<file path="config.mk">
export PLATFORM = ihp-sg13g2
export DESIGN_NAME = cube_state_entry_flat
export DESIGN_NICKNAME = d
export VERILOG_FILES = /design/src/rtl/cube_state_entry_if.sv /design/src/rtl/cube_state_entry.sv /design/src/flat_wrapper.sv
export SDC_FILE = /design/constraint.sdc
export NUM_CORES = 1
export LEC_CHECK = 0
export ABC_AREA = 1
export BUFFER_PORTS_ARGS = -buffer_cell sg13g2_buf_2
export CELL_PAD_IN_SITES_DETAIL_PLACEMENT = 2
export CELL_PAD_IN_SITES_GLOBAL_PLACEMENT = 2
export CORE_MARGIN = 22
export CORE_UTILIZATION = 44
export CTS_CLUSTER_DIAMETER = 30
export DETAILED_ROUTE_END_ITERATION = 6
export PLACE_DENSITY_LB_ADDON = 0.1
export SETUP_SLACK_MARGIN = 0.05
export SYNTH_ARGS = -nofsm -noshare
export SYNTH_HDL_FRONTEND = slang
export SYNTH_SLANG_ARGS = --single-unit
</file>
<file path="constraint.sdc">
create_clock -name clk -period 6.19 [get_ports clk]
set_clock_uncertainty 0.15 [all_clocks]
set_input_delay 0.3095 -clock clk [delete_from_list [all_inputs] [get_ports clk]]
set_output_delay 0.3095 -clock clk [all_outputs]
set_load 0.03 [all_outputs]
</file>
<file path="src/rtl/cube_state_entry_if.sv">
// Bundles the button pulses, facelet read port and status outputs of the cube
// state entry block into one interface.
interface cube_state_entry_if;
   logic       next_pulse;
   logic       prev_pulse;
   logic       colour_pulse;
   logic       commit_pulse;
   logic       clear_pulse;
   logic [5:0] rd_addr;
   logic [2:0] rd_colour;
   logic [5:0] cursor;
   logic [2:0] cur_colour;
   logic       locked;
   logic       valid_pulse;
   logic       error_pulse;

   modport master (
      output next_pulse, prev_pulse, colour_pulse, commit_pulse, clear_pulse, rd_addr,
      input  rd_colour, cursor, cur_colour, locked, valid_pulse, error_pulse
   );

   modport slave (
      input  next_pulse, prev_pulse, colour_pulse, commit_pulse, clear_pulse, rd_addr,
      output rd_colour, cursor, cur_colour, locked, valid_pulse, error_pulse
   );
endinterface

</file>
<file path="src/rtl/cube_state_entry.sv">
// Facelet colour entry for a 3x3 cube: cursor-driven editing, per-colour counts,
// and a one-cycle validity check that locks the pattern when it is plausible.
module cube_state_entry #(
   parameter int NUM_FACELETS = 54,
   parameter int NUM_COLOURS  = 6
) (
   input  logic               clk,
   input  logic               rst,
   cube_state_entry_if.slave  bus
);
   localparam logic [1:0] EDIT   = 2'd0;
   localparam logic [1:0] CHECK  = 2'd1;
   localparam logic [1:0] LOCKED = 2'd2;

   localparam logic [5:0] LAST_FACELET = 6'(NUM_FACELETS - 1);
   localparam logic [2:0] LAST_COLOUR  = 3'(NUM_COLOURS - 1);

   logic [2:0] entry_reg [0:NUM_FACELETS-1];
   logic [3:0] count_reg [0:NUM_COLOURS-1];
   logic [5:0] cursor_reg;
   logic [1:0] state_reg;
   logic       valid_pulse_reg;
   logic       error_pulse_reg;

   logic [2:0] centre [0:5];
   logic [2:0] colour_old;
   logic [2:0] colour_new;
   logic       check_pass;

   for (genvar gi = 0; gi < 6; gi++) begin : g_centre
      assign centre[gi] = entry_reg[9*gi + 4];
   end

   assign colour_old = entry_reg[cursor_reg];
   assign colour_new = (colour_old == LAST_COLOUR) ? 3'd0 : colour_old + 3'd1;

   // Counts are 4 bits wide and may wrap, but six counts that each read 9 and
   // sum to 54 can only be exactly 9, so the check remains exact.
   always_comb begin
      check_pass = 1'b1;
      for (int c = 0; c < NUM_COLOURS; c++) begin
         if (count_reg[c] != 4'd9) check_pass = 1'b0;
      end
      for (int a = 0; a < 6; a++) begin
         for (int b = a + 1; b < 6; b++) begin
            if (centre[a] == centre[b]) check_pass = 1'b0;
         end
      end
   end

   always_ff @(posedge clk) begin
      if (rst || bus.clear_pulse) begin
         for (int i = 0; i < NUM_FACELETS; i++) entry_reg[i] <= 3'(i / 9);
         for (int c = 0; c < NUM_COLOURS; c++) count_reg[c] <= 4'd9;
         cursor_reg      <= 6'd0;
         state_reg       <= EDIT;
         valid_pulse_reg <= 1'b0;
         error_pulse_reg <= 1'b0;
      end else begin
         valid_pulse_reg <= 1'b0;
         error_pulse_reg <= 1'b0;
         case (state_reg)
            EDIT: begin
               if (bus.commit_pulse) begin
                  state_reg <= CHECK;
               end else if (bus.colour_pulse) begin
                  entry_reg[cursor_reg] <= colour_new;
                  count_reg[colour_old] <= count_reg[colour_old] - 4'd1;
                  count_reg[colour_new] <= count_reg[colour_new] + 4'd1;
               end else if (bus.next_pulse) begin
                  cursor_reg <= (cursor_reg == LAST_FACELET) ? 6'd0 : cursor_reg + 6'd1;
               end else if (bus.prev_pulse) begin
                  cursor_reg <= (cursor_reg == 6'd0) ? LAST_FACELET : cursor_reg - 6'd1;
               end
            end
            CHECK: begin
               if (check_pass) begin
                  state_reg       <= LOCKED;
                  valid_pulse_reg <= 1'b1;
               end else begin
                  state_reg       <= EDIT;
                  error_pulse_reg <= 1'b1;
               end
            end
            LOCKED: begin
               if (bus.commit_pulse) state_reg <= EDIT;
            end
            default: state_reg <= EDIT;
         endcase
      end
   end

   assign bus.rd_colour   = (bus.rd_addr <= LAST_FACELET) ? entry_reg[bus.rd_addr] : 3'd0;
   assign bus.cursor      = cursor_reg;
   assign bus.cur_colour  = entry_reg[cursor_reg];
   assign bus.locked      = (state_reg == LOCKED);
   assign bus.valid_pulse = valid_pulse_reg;
   assign bus.error_pulse = error_pulse_reg;
endmodule
</file>
<file path="src/flat_wrapper.sv">
// flat-port wrapper written by rule: the top's interface ports become plain ports
module cube_state_entry_flat 
#(
   parameter int NUM_FACELETS = 54,
   parameter int NUM_COLOURS  = 6
)
  (clk, rst, bus_next_pulse, bus_prev_pulse, bus_colour_pulse, bus_commit_pulse, bus_clear_pulse, bus_rd_addr, bus_rd_colour, bus_cursor, bus_cur_colour, bus_locked, bus_valid_pulse, bus_error_pulse);
  cube_state_entry_if bus_i ();
  input  logic clk;
  input  logic rst;
  input wire logic [$bits(bus_i.next_pulse)-1:0] bus_next_pulse;
  input wire logic [$bits(bus_i.prev_pulse)-1:0] bus_prev_pulse;
  input wire logic [$bits(bus_i.colour_pulse)-1:0] bus_colour_pulse;
  input wire logic [$bits(bus_i.commit_pulse)-1:0] bus_commit_pulse;
  input wire logic [$bits(bus_i.clear_pulse)-1:0] bus_clear_pulse;
  input wire logic [$bits(bus_i.rd_addr)-1:0] bus_rd_addr;
  output wire logic [$bits(bus_i.rd_colour)-1:0] bus_rd_colour;
  output wire logic [$bits(bus_i.cursor)-1:0] bus_cursor;
  output wire logic [$bits(bus_i.cur_colour)-1:0] bus_cur_colour;
  output wire logic [$bits(bus_i.locked)-1:0] bus_locked;
  output wire logic [$bits(bus_i.valid_pulse)-1:0] bus_valid_pulse;
  output wire logic [$bits(bus_i.error_pulse)-1:0] bus_error_pulse;
  assign bus_i.next_pulse = bus_next_pulse;
  assign bus_i.prev_pulse = bus_prev_pulse;
  assign bus_i.colour_pulse = bus_colour_pulse;
  assign bus_i.commit_pulse = bus_commit_pulse;
  assign bus_i.clear_pulse = bus_clear_pulse;
  assign bus_i.rd_addr = bus_rd_addr;
  assign bus_rd_colour = bus_i.rd_colour;
  assign bus_cursor = bus_i.cursor;
  assign bus_cur_colour = bus_i.cur_colour;
  assign bus_locked = bus_i.locked;
  assign bus_valid_pulse = bus_i.valid_pulse;
  assign bus_error_pulse = bus_i.error_pulse;
  cube_state_entry #(.NUM_FACELETS(NUM_FACELETS), .NUM_COLOURS(NUM_COLOURS)) u_core (.clk(clk), .rst(rst), .bus(bus_i));
endmodule
</file>
# Yosys cells after proc, flatten, opt, wreduce, memory -nomap -nowiden
# Memory sizes are Yosys's and may differ from the RTL's. A register that Yosys moved wholly into a read port is not among the register bits.
# Index checks and enable logic that the tools add are counted.
# W data, S select, Z words.
dict set report totals {
  memories 2
  in_bits 13
  ram_bits 186
  out_inout_bits 15
  reg_bits 10
  elab_cells 103
}
# name words width rd rd_clocked_by_memory_dff wr line
set memory_table {}
lappend memory_table {u_core.entry_reg 54 3 8 1 54 cube_state_entry.sv:18} ;# logic [2:0] entry_reg [0:NUM_FACELETS-1];
lappend memory_table {u_core.count_reg 6 4 8 0 6 cube_state_entry.sv:19} ;# logic [3:0] count_reg [0:NUM_COLOURS-1];
dict set report op_classes {
  reduce_logical 10
  muxes 51
  n_addsub 5
  eq_ne 27
  order_cmp 1
  bitwise_logic 3
}
# op n
set op_table {}
lappend op_table {{$eq A3 B3 Y1} 15}
lappend op_table {{$mux W6} 7}
lappend op_table {{$mux W1} 33}
lappend op_table {{$ne A4 B4 Y1 const B} 6}
lappend op_table {{$mux W3} 5}
lappend op_table {{$mux W4} 2}
lappend op_table {{$reduce_or A4 Y1} 2}
lappend op_table {{$add A6 B1 Y6 const B} 1}
lappend op_table {{$eq A6 B6 Y1 const B} 1}
lappend op_table {{$le A6 B6 Y1 const B} 1}
lappend op_table {{$logic_not A6 Y1} 1}
lappend op_table {{$mux W2} 3}
lappend op_table {{$pmux W2 S3} 1}
lappend op_table {{$sub A6 B1 Y6 const B} 1}
lappend op_table {{$add A4 B1 Y4 const B} 1}
lappend op_table {{$ne A2 B2 Y1 const B} 2}
lappend op_table {{$reduce_and A4 Y1} 1}
lappend op_table {{$sub A4 B1 Y4 const B} 1}
lappend op_table {{$add A3 B1 Y3 const B} 1}
lappend op_table {{$eq A3 B3 Y1 const B} 1}
lappend op_table {{$not A1 Y1} 3}
lappend op_table {{$reduce_or A3 Y1} 1}
lappend op_table {{$eq A2 B1 Y1 const B} 1}
lappend op_table {{$eq A2 B2 Y1 const B} 1}
lappend op_table {{other kinds (5)} 5}

# Logic depth before layout (Yosys ltp)
# Gate-level depths: netlist of run 1.
dict set report depth {
  depth_word 24
  ltp_mapped 28
  depth_no_buf 23
}

# Worst setup path after synthesis of run 1
# OpenSTA, ideal clock, no wires.
dict set report synth_timing {
  path_type {register to register}
  start {reg (tool-made name)}
  end {mem u_core.count_reg[0][3]}
  t_arrival_ns 1.923
  required_time_ns 5.915
  path_stages_with_launch 25
  n_path_buf 8
  setup_slack_ns 3.992
  path_cell_list {dfrbpq_1 > buf_16 > buf_16 > buf_16 > buf_16 > buf_4 > o21ai_1 > nand3_1 > nand3_1 > nand3_1 > nor2b_1 > nor2_2 > inv_4 > buf_4 > nand3_1 > nand3_1 > nand2_1 > buf_4 > nand2_1 > nor2_1 > nand3_1 > buf_4 > nand2_2 > nor2b_2 > nor3_2}
}
# item line
set synth_rtl {}
lappend synth_rtl {{end: declaration} cube_state_entry.sv:19}

==> run metrics, run 1 <==
maximum VDD drop 3.82 mV; H-tree depth 4; total power 5.60 mW; placed inst area just under 30,000 um^2; die height roughly 300 um; Leak 2030 nW; fin crit period 4120 ps; critical path startpoint category flop; RSZ-0062 raised after global routing no; WL Metal2 47,500 um; max reg flops about 190; post-detail-place hpwl roughly 65,000 um; Worst Setup EP u_core.entry_reg[36][1]$_SDFFCE_PN0P_; routed vias/inst 6.38; worst r2r dst u_core.entry_reg[36][1]$_SDFFCE_PN0P_; Crit. End Element flop; Final Hold Vio Count 0; die width a little under 300 um; CTS tree done; Initial Util 0.442; NetSw between 1 and 1.5 mW; failing checks max-fanout violations; worst-path cell chain buf_1, buf_1, buf_1, buf_1, buf_1, a21oi_1, o21ai_1, nand3_1, nand3_1, nand3_1, nand3_1, nand2_1, nand2_1, inv_1, nor2_2, buf_1, buf_1, buf_1, buf_1, buf_1, o21ai_1; clk buf depth 3; post-route ant nets 0; largest net degree at the start of global routing 17; Slowest cell on crit path dfrbpq_1; min-delay worst type input port to flop; main combinational cell family by area after synthesis simple AND/OR/NAND/NOR gates; Vias around 16,000; Clock Power Share 0.573; Metal3 wire len roughly 38,000 um; initial antenna violation count 0; Rel. slew slack 0.729; row count 67; nets@finish 2,524; WL/cell ~35 um; DRT Wirelength about 90,000 um; Non-Filler Instances about 2,600; Distinct cells, synth 37; Worst Reg2Reg Path Length in Cells 21; max-fanout violation count 1; period utilisation layout 0.666; Worst path max stage delay around 300 ps; DR WL Metal4 4360 um; global-route wire length before repair around 130,000 um; CP dominant cell by count buf_1; worst slew pin tran around 680 ps; Worst EP required 6320 ps; Compound-Gate Fraction of Synth Area 0.160; total CTS buffers between 90 and 100; CP Data Arrival Time about 4300 ps; DRC viols 0; Max Cap Violations 0; 1st-iter DRT viols about 1,100; multiplexer share of the synthesized area 0.000639; family with the most delay on the worst path buffers and inverters; power density cells 164 nW/um^2; GR Util All Layers 0.131; Placer Congestion 0.504; port bufs 27; vias in the first global route ~17,000; WP buf/inv 11; Worst Slack Setup Final a little over 2000 ps; combinational share of power 0.060; Simple-Gate Fraction of Synth Area 0.284; Setup WS pre-CTS roughly 2100 ps; Worst path depth 21; Die ar. between 80,000 and 90,000 um^2; post-route cell area between 30,000 and 40,000 um^2; area delta synth->final 20.4%; Worst Setup Path Type flop to flop; Root Buffer buf_8; final setup fails 0; Clock Latency Late Sink ~400 ps; Reg power frac 0.367; xor/xnor share of the synthesized area 0.0143; synth warn 1; Yosys reg bits 240; First-pass DRT Iterations 4; GRT Residual Overflow 0; fraction of layout cells with a size suffix above 1 0.0796; tap cells 0; Post-CTS Repair Setup Buffers 0; CTS Sinks 240; Hold Startpoint bus_colour_pulse; Internal roughly 4.5 mW; R2R setup slack approximately 2100 ps; sequential area share after synthesis 0.414; clock-pin slew on the worst setup and hold paths around 20 ps; fmax 0.243 GHz; Post-Place Cells about 2,400; synthesized area about 28,000 um^2; Worst Path Max Fanout 8; IO Pins 28; status complete, but fails checks; antenna cells 0; Final Max Tran Viols 0; Post-Syn Instances 2,161; post-synthesis average cell area 13.1 um^2; Core ar. about 64,000 um^2; TNS Setup 0 ps; switching share of total power 0.197
cell families after synthesis:
group,Yosys count
xor+xnor,28
mux,1
flops,240
other cells,1
compound gates,469
simple gates,997
buf+inv,425
repair_timing:
| item | 4_1_cts | 5_1_grt |
|---|---|---|
| endpoints found under the hold margin | 2 | 0 |
| hold buffers | 1 | 0 |
| gates resized for setup | 0 | 0 |
worst min path at each step:
stage | endpoint | cells after the start
after floorplan | u_core.entry_reg[0][2]$_SDFFCE_PN0P_ | 2
after CTS | flop | 4
after global placement | u_core.entry_reg[55][1]$_DFFE_PP_ | 2
after global routing | flop | 4
after detailed placement | u_core.entry_reg[8][0]$_SDFFCE_PN0P_ | 2
final | flop | 4
power by group through the flow:
| stage | registers (mW) | clock network (mW) | logic, mW |
|---|---|---|---|
| floorplan | 2.06 | 0 | 0.232 |
| global placement | 2.07 | 0 | 0.312 |
| detailed placement | 2.07 | 0 | 0.320 |
| CTS | 2.06 | 3.21 | 0.329 |
| global route | 2.06 | 3.29 | 0.371 |
| finish | 2.06 | 3.21 | 0.337 |
worst min-delay path: stages:
cell and delay [ps]:
buf_2 60, nor3_1 60, nand2_1 50, a21oi_1 70
synth_stat cells (all sizes together):
| master | number | area share |
|---|---|---|
| and2 | 2 | 0.00064 |
| nor2b | 17 | 0.0058 |
| o21ai | 220 | 0.070 |
| nand2 | 394 | 0.10 |
| nor2 | 248 | 0.065 |
| inv | 265 | 0.052 |
| nand3b | 1 | 0.00045 |
| a22oi | 102 | 0.039 |
| nand4 | 10 | 0.0038 |
| nor3 | 20 | 0.0072 |
| or3 | 1 | 0.00045 |
| mux2 | 1 | 0.00064 |
| nand2b | 40 | 0.013 |
| or4 | 1 | 0.00051 |
| and3 | 1 | 0.00045 |
| xnor2 | 27 | 0.014 |
| a221oi | 16 | 0.0082 |
| xor2 | 1 | 0.00051 |
| dfrbpq | 240 | 0.41 |
| nor4 | 5 | 0.0019 |
| tiehi | 1 | 0.00026 |
| buf | 160 | 0.074 |
| nand3 | 257 | 0.082 |
| a21oi | 129 | 0.041 |
| a21o | 2 | 0.00090 |
layout by cell type (no fill, tap or decap), types with 27 or more instances in the layout:
master	instances
buf_1	144
nand2b_1	40
nand2_1	376
inv_1	274
a22oi_1	102
dfrbpq_1	240
tiehi	240
buf_2	27
nor2_1	239
buf_16	96
xnor2_1	27
a21oi_1	128
o21ai_1	220
inv_2	34
nand3_1	257
metrics by stage:
stage	util	hold slack, ps
2_1_floorplan	-	117
3_3_place_gp	0.456	129
3_5_place_dp	0.456	133
4_1_cts	0.532	9.53
5_1_grt	0.532	19.5
6_report	0.532	46.1
layout make-up:
| class | count | area, um^2 |
|---|---|---|
| Clock buffer | 104 | 4540 |
| Inverter | 265 | 1490 |
| Tie cell | 240 | 1740 |
| Multi-Input combinational cell | 1495 | 13000 |
| Clock inverter | 48 | 318 |
| Sequential cell | 240 | 11800 |
| Fill cell | 4171 | 30000 |
| Timing Repair Buffer | 172 | 1310 |
per-layer routing:
layer   global-route usage  part of all wire
Metal2               0.338              0.53
Metal3               0.196              0.42
Metal4             0.00707             0.049
Metal5                   0           0.00054
(Power assumes the default switching activity.)
==> inputs of run 2 (changes only) <==
--- a/config.mk
+++ b/config.mk
@@ -5,12 +5,12 @@
 export SDC_FILE = /design/constraint.sdc
 export NUM_CORES = 1
 export LEC_CHECK = 0
-export ABC_AREA = 1
+export ABC_AREA = 0
 export BUFFER_PORTS_ARGS = -buffer_cell sg13g2_buf_2
 export CELL_PAD_IN_SITES_DETAIL_PLACEMENT = 2
 export CELL_PAD_IN_SITES_GLOBAL_PLACEMENT = 2
 export CORE_MARGIN = 22
-export CORE_UTILIZATION = 44
+export CORE_UTILIZATION = 40
 export CTS_CLUSTER_DIAMETER = 30
 export DETAILED_ROUTE_END_ITERATION = 6
 export PLACE_DENSITY_LB_ADDON = 0.1
==> constraint.sdc (replaced) <==
create_clock -name clk -period 3.4 [get_ports clk]
set_clock_uncertainty 0.15 [all_clocks]
set_input_delay 0.17 -clock clk [delete_from_list [all_inputs] [get_ports clk]]
set_output_delay 0.17 -clock clk [all_outputs]
set_load 0.03 [all_outputs]
==> run metrics, run 2 <==
status complete, but fails checks (unchanged); failing checks max-fanout violations (unchanged); top cell type's share of synthesized area 0.440 (was 0.414); period utilisation layout 0.931 (was 0.666); area delta synth->final 27.1% (was 20.4%); clock-pin slew on the worst setup and hold paths 20 ps (about the same); global-route wire length before repair 112,000 um (was 133,000 um); WL/cell 39.2 um (was 35.0 um); CP Data Arrival Time 3280 ps (was 4250 ps); post-detail-place hpwl 57,800 um (was 64,700 um); Clock Power Share 0.617 (was 0.573); RSZ-0062 raised after global routing no (unchanged); CTS tree done (unchanged); TNS Setup 0 ps (unchanged); Die ar. 91,500 um^2 (was 88,800 um^2); Non-Filler Instances 1,954 (was 2,564); combinational share of power 0.039 (was 0.060); synth warn 1 (unchanged); GRT Residual Overflow 0 (unchanged); port bufs 27 (unchanged); total power 10.8 mW (was 5.60 mW); CTS Sinks 240 (unchanged); Worst EP required 3510 ps (was 6320 ps); Distinct cells, synth 38 (was 37); fraction of layout cells with a size suffix above 1 0.113 (was 0.0796); Internal 8.91 mW (was 4.49 mW); nets@finish 1,894 (was 2,524); Worst Reg2Reg Path Length in Cells 15 (was 21); routed vias/inst 6.57 (was 6.38); die height 302 um (was 298 um); H-tree depth 4 (unchanged); Reg power frac 0.344 (was 0.367); Worst Setup Path Type flop to flop (unchanged); post-synthesis average cell area 17.6 um^2 (was 13.1 um^2); Worst Path Max Fanout 8 (unchanged); Core ar. 66,400 um^2 (was 64,200 um^2); Yosys reg bits 240 (unchanged); max-fanout violation count 1 (unchanged); fin crit period 3160 ps (was 4120 ps); Placer Congestion 0.484 (was 0.504); IO Pins 28 (unchanged); clk buf depth 3 (unchanged); R2R setup slack 240 ps (was 2070 ps); Worst path max stage delay 280 ps (was 300 ps); Synth area leader dfrbpq_1 (unchanged); WP buf/inv 5 (was 11); antenna cells 0 (unchanged); worst hold stages 4 (unchanged); tap cells 0 (unchanged); vias in the first global route 13,800 (was 17,000); Root Buffer buf_8 (unchanged); Core Util, Final 0.512 (was 0.532); Leak 2240 nW (was 2030 nW); Post-Place Cells 1,774 (was 2,411); Filler cells 4,001 (was 4,171); worst-path cell chain buf_2, buf_2, mux4_1, nor3_1, nor4_1, or2_1, a22oi_1, buf_2, mux4_1, mux2_1, nor3_2, xor2_1, buf_8, inv_4, a221oi_1 (was buf_1, buf_1, buf_1, buf_1, buf_1, a21oi_1, o21ai_1, nand3_1, nand3_1, nand3_1, nand3_1, nand2_1, nand2_1, inv_1, nor2_2, buf_1, buf_1, buf_1, buf_1, buf_1, o21ai_1); switching share of total power 0.177 (was 0.197); most frequent cells after synthesis dfrbpq_1, nor2_1, o21ai_1, a21oi_1, buf_1 (was nand2_1, nand3_1, inv_1, dfrbpq_1, nor2_1); family with the most delay on the worst path buffers and inverters (unchanged); fmax 0.316 GHz (was 0.243 GHz); Vias 12,800 (was 16,300); max reg flops 192 (unchanged); total CTS buffers 101 (was 97); Final Hold Vio Count 0 (unchanged); worst slew pin tran 719 ps (was 680 ps); Initial Util 0.402 (was 0.442); maximum VDD drop 17.3 mV (was 3.82 mV); most frequent cells in the layout dfrbpq_1, tiehi, nor2_1 (was nand2_1, inv_1, nand3_1); Final Max Tran Viols 0 (unchanged); 1st-iter DRT viols 761 (was 1,080); critical path startpoint category flop (unchanged); Multi-input gate area 13,000 um^2 (about the same); power density cells 319 nW/um^2 (was 164 nW/um^2); initial antenna violation count 0 (unchanged); Top FF cell, synth dfrbpq_1 (unchanged); min-delay worst type input port to flop (unchanged); synthesized area 26,700 um^2 (was 28,400 um^2); Rel. slew slack 0.713 (was 0.729); CP dominant cell by count buf_2 (was buf_1); worst r2r dst u_core.count_reg[1][3]$_DFFE_PP_ (was u_core.entry_reg[36][1]$_SDFFCE_PN0P_); Worst path depth 15 (was 21); top cells by area, synth dfrbpq_1, mux4_1, mux2_1 (was dfrbpq_1, nand2_1, nand3_1); Worst Setup EP u_core.count_reg[1][3]$_DFFE_PP_ (was u_core.entry_reg[36][1]$_SDFFCE_PN0P_); DRC viols 0 (unchanged); register area 11,800 um^2 (unchanged); DRT Wirelength 76,600 um (was 89,600 um); row count 68 (was 67); Max Cap Violations 0 (unchanged); most numerous cell in the Yosys netlist dfrbpq_1 (was nand2_1); sequential area share after synthesis 0.440 (was 0.414); Slowest cell on crit path dfrbpq_1 (unchanged); final setup fails 0 (unchanged); largest net degree at the start of global routing 17 (unchanged); Crit. End Element flop (unchanged); die width 302 um (was 298 um); post-route ant nets 0 (unchanged); GR Util All Layers 0.108 (was 0.131); NetSw 1.91 mW (was 1.11 mW); First-pass DRT Iterations 4 (unchanged); Clock Latency Late Sink 420 ps (was 410 ps); Post-Syn Instances 1,517 (was 2,161)
## run 2: cell types whose count changed after synthesis, sizes merged, moves of 29 or more
cell	delta
a22oi	-70
nand3	-149
nand2	-297
mux4	+87
xor2	+29
nor3	+76
nor2	-98
inv	-233
o21ai	-87
mux2	+70
## run 2: repair_timing
| action | CTS | global route |
|---|---|---|
| endpoints found under the setup margin | 0 | 47 |
| hold buffers | 2 | 0 |
| gates resized for setup | 0 | 5 |
| endpoints found under the hold margin | 4 | 0 |
| setup buffers | 0 | 2 |
## run 2: final cells by class
cell class,instances,area share
clock inverters,54,0.0101
inverters,32,0.00566
flip-flops and latches,240,0.346
clock buffers,122,0.157
multi-input cells,1076,0.384
tie cells,240,0.0513
repair buffers,190,0.0463
## run 2: how the worst min path moves through the flow
stage                                          start                                     to  slack, ps
5_1_grt                               bus_next_pulse      u_core.bus.cursor[1]$_SDFFE_PP0P_         50
2_1_floorplan                       bus_commit_pulse       u_core.state_reg[0]$_SDFFE_PP0P_        120
3_3_place_gp       u_core.entry_reg[61][0]$_DFFE_PP_      u_core.entry_reg[61][0]$_DFFE_PP_        140
4_1_cts                               bus_next_pulse      u_core.bus.cursor[1]$_SDFFE_PP0P_          8
6_report                              bus_next_pulse      u_core.bus.cursor[1]$_SDFFE_PP0P_         50
3_5_place_dp   u_core.entry_reg[21][0]$_SDFFCE_PN0P_  u_core.entry_reg[21][0]$_SDFFCE_PN0P_        150
## run 2: power by group through the flow
stage | clock network (mW) | logic, mW | registers [mW]
after detailed placement | 0 | 0.408 | 3.74
final | 6.68 | 0.425 | 3.72
after global placement | 0 | 0.406 | 3.74
after CTS | 6.70 | 0.413 | 3.72
after floorplan | 0 | 0.304 | 3.74
after global routing | 6.86 | 0.456 | 3.72
## run 2: metal layers
layer	wire length, um	vias to the layer above	track usage
Metal5	0	-	0
Metal4	1270	0	0.00144
Metal3	34200	161	0.175
Metal1	-	6297	-
Metal2	41200	6387	0.266
## run 2: kinds of logic (layout without fill, tap and decap cells)
family | count (synthesis) | in the layout | synth area share
AOI/OAI and AO/OA | 315 | 315 | 0.113
xor gates and xnor gates | 43 | 43 | 0.0234
buffers and inverters | 200 | 398 | 0.0717
DFF | 240 | 240 | 0.440
muxes | 158 | 158 | 0.172
other | 1 | 240 | 0.000272
and+or+nand+nor | 560 | 560 | 0.179
## run 2: worst reg2reg max path: cells and delay by family (launching register included)
kind / cells / stage delay [ps]
mux: 3 / 690
simple gates: 4 / 460
buf+inv: 5 / 840
flops: 1 / 280
xor+xnor: 1 / 180
compound gates: 2 / 400
## run 2: stage by stage
| stage | hold slack (ps) | setup slack, ps | instance area [um^2] |
|---|---|---|---|
| after CTS | 8.28 | 106 | 33900 |
| after global routing | 45.9 | 64.6 | 34000 |
| after global placement | 142 | 184 | 28200 |
| final | 51.4 | 236 | 34000 |
| after detailed placement | 147 | 156 | 28200 |
| after floorplan | 121 | 1080 | 28400 |
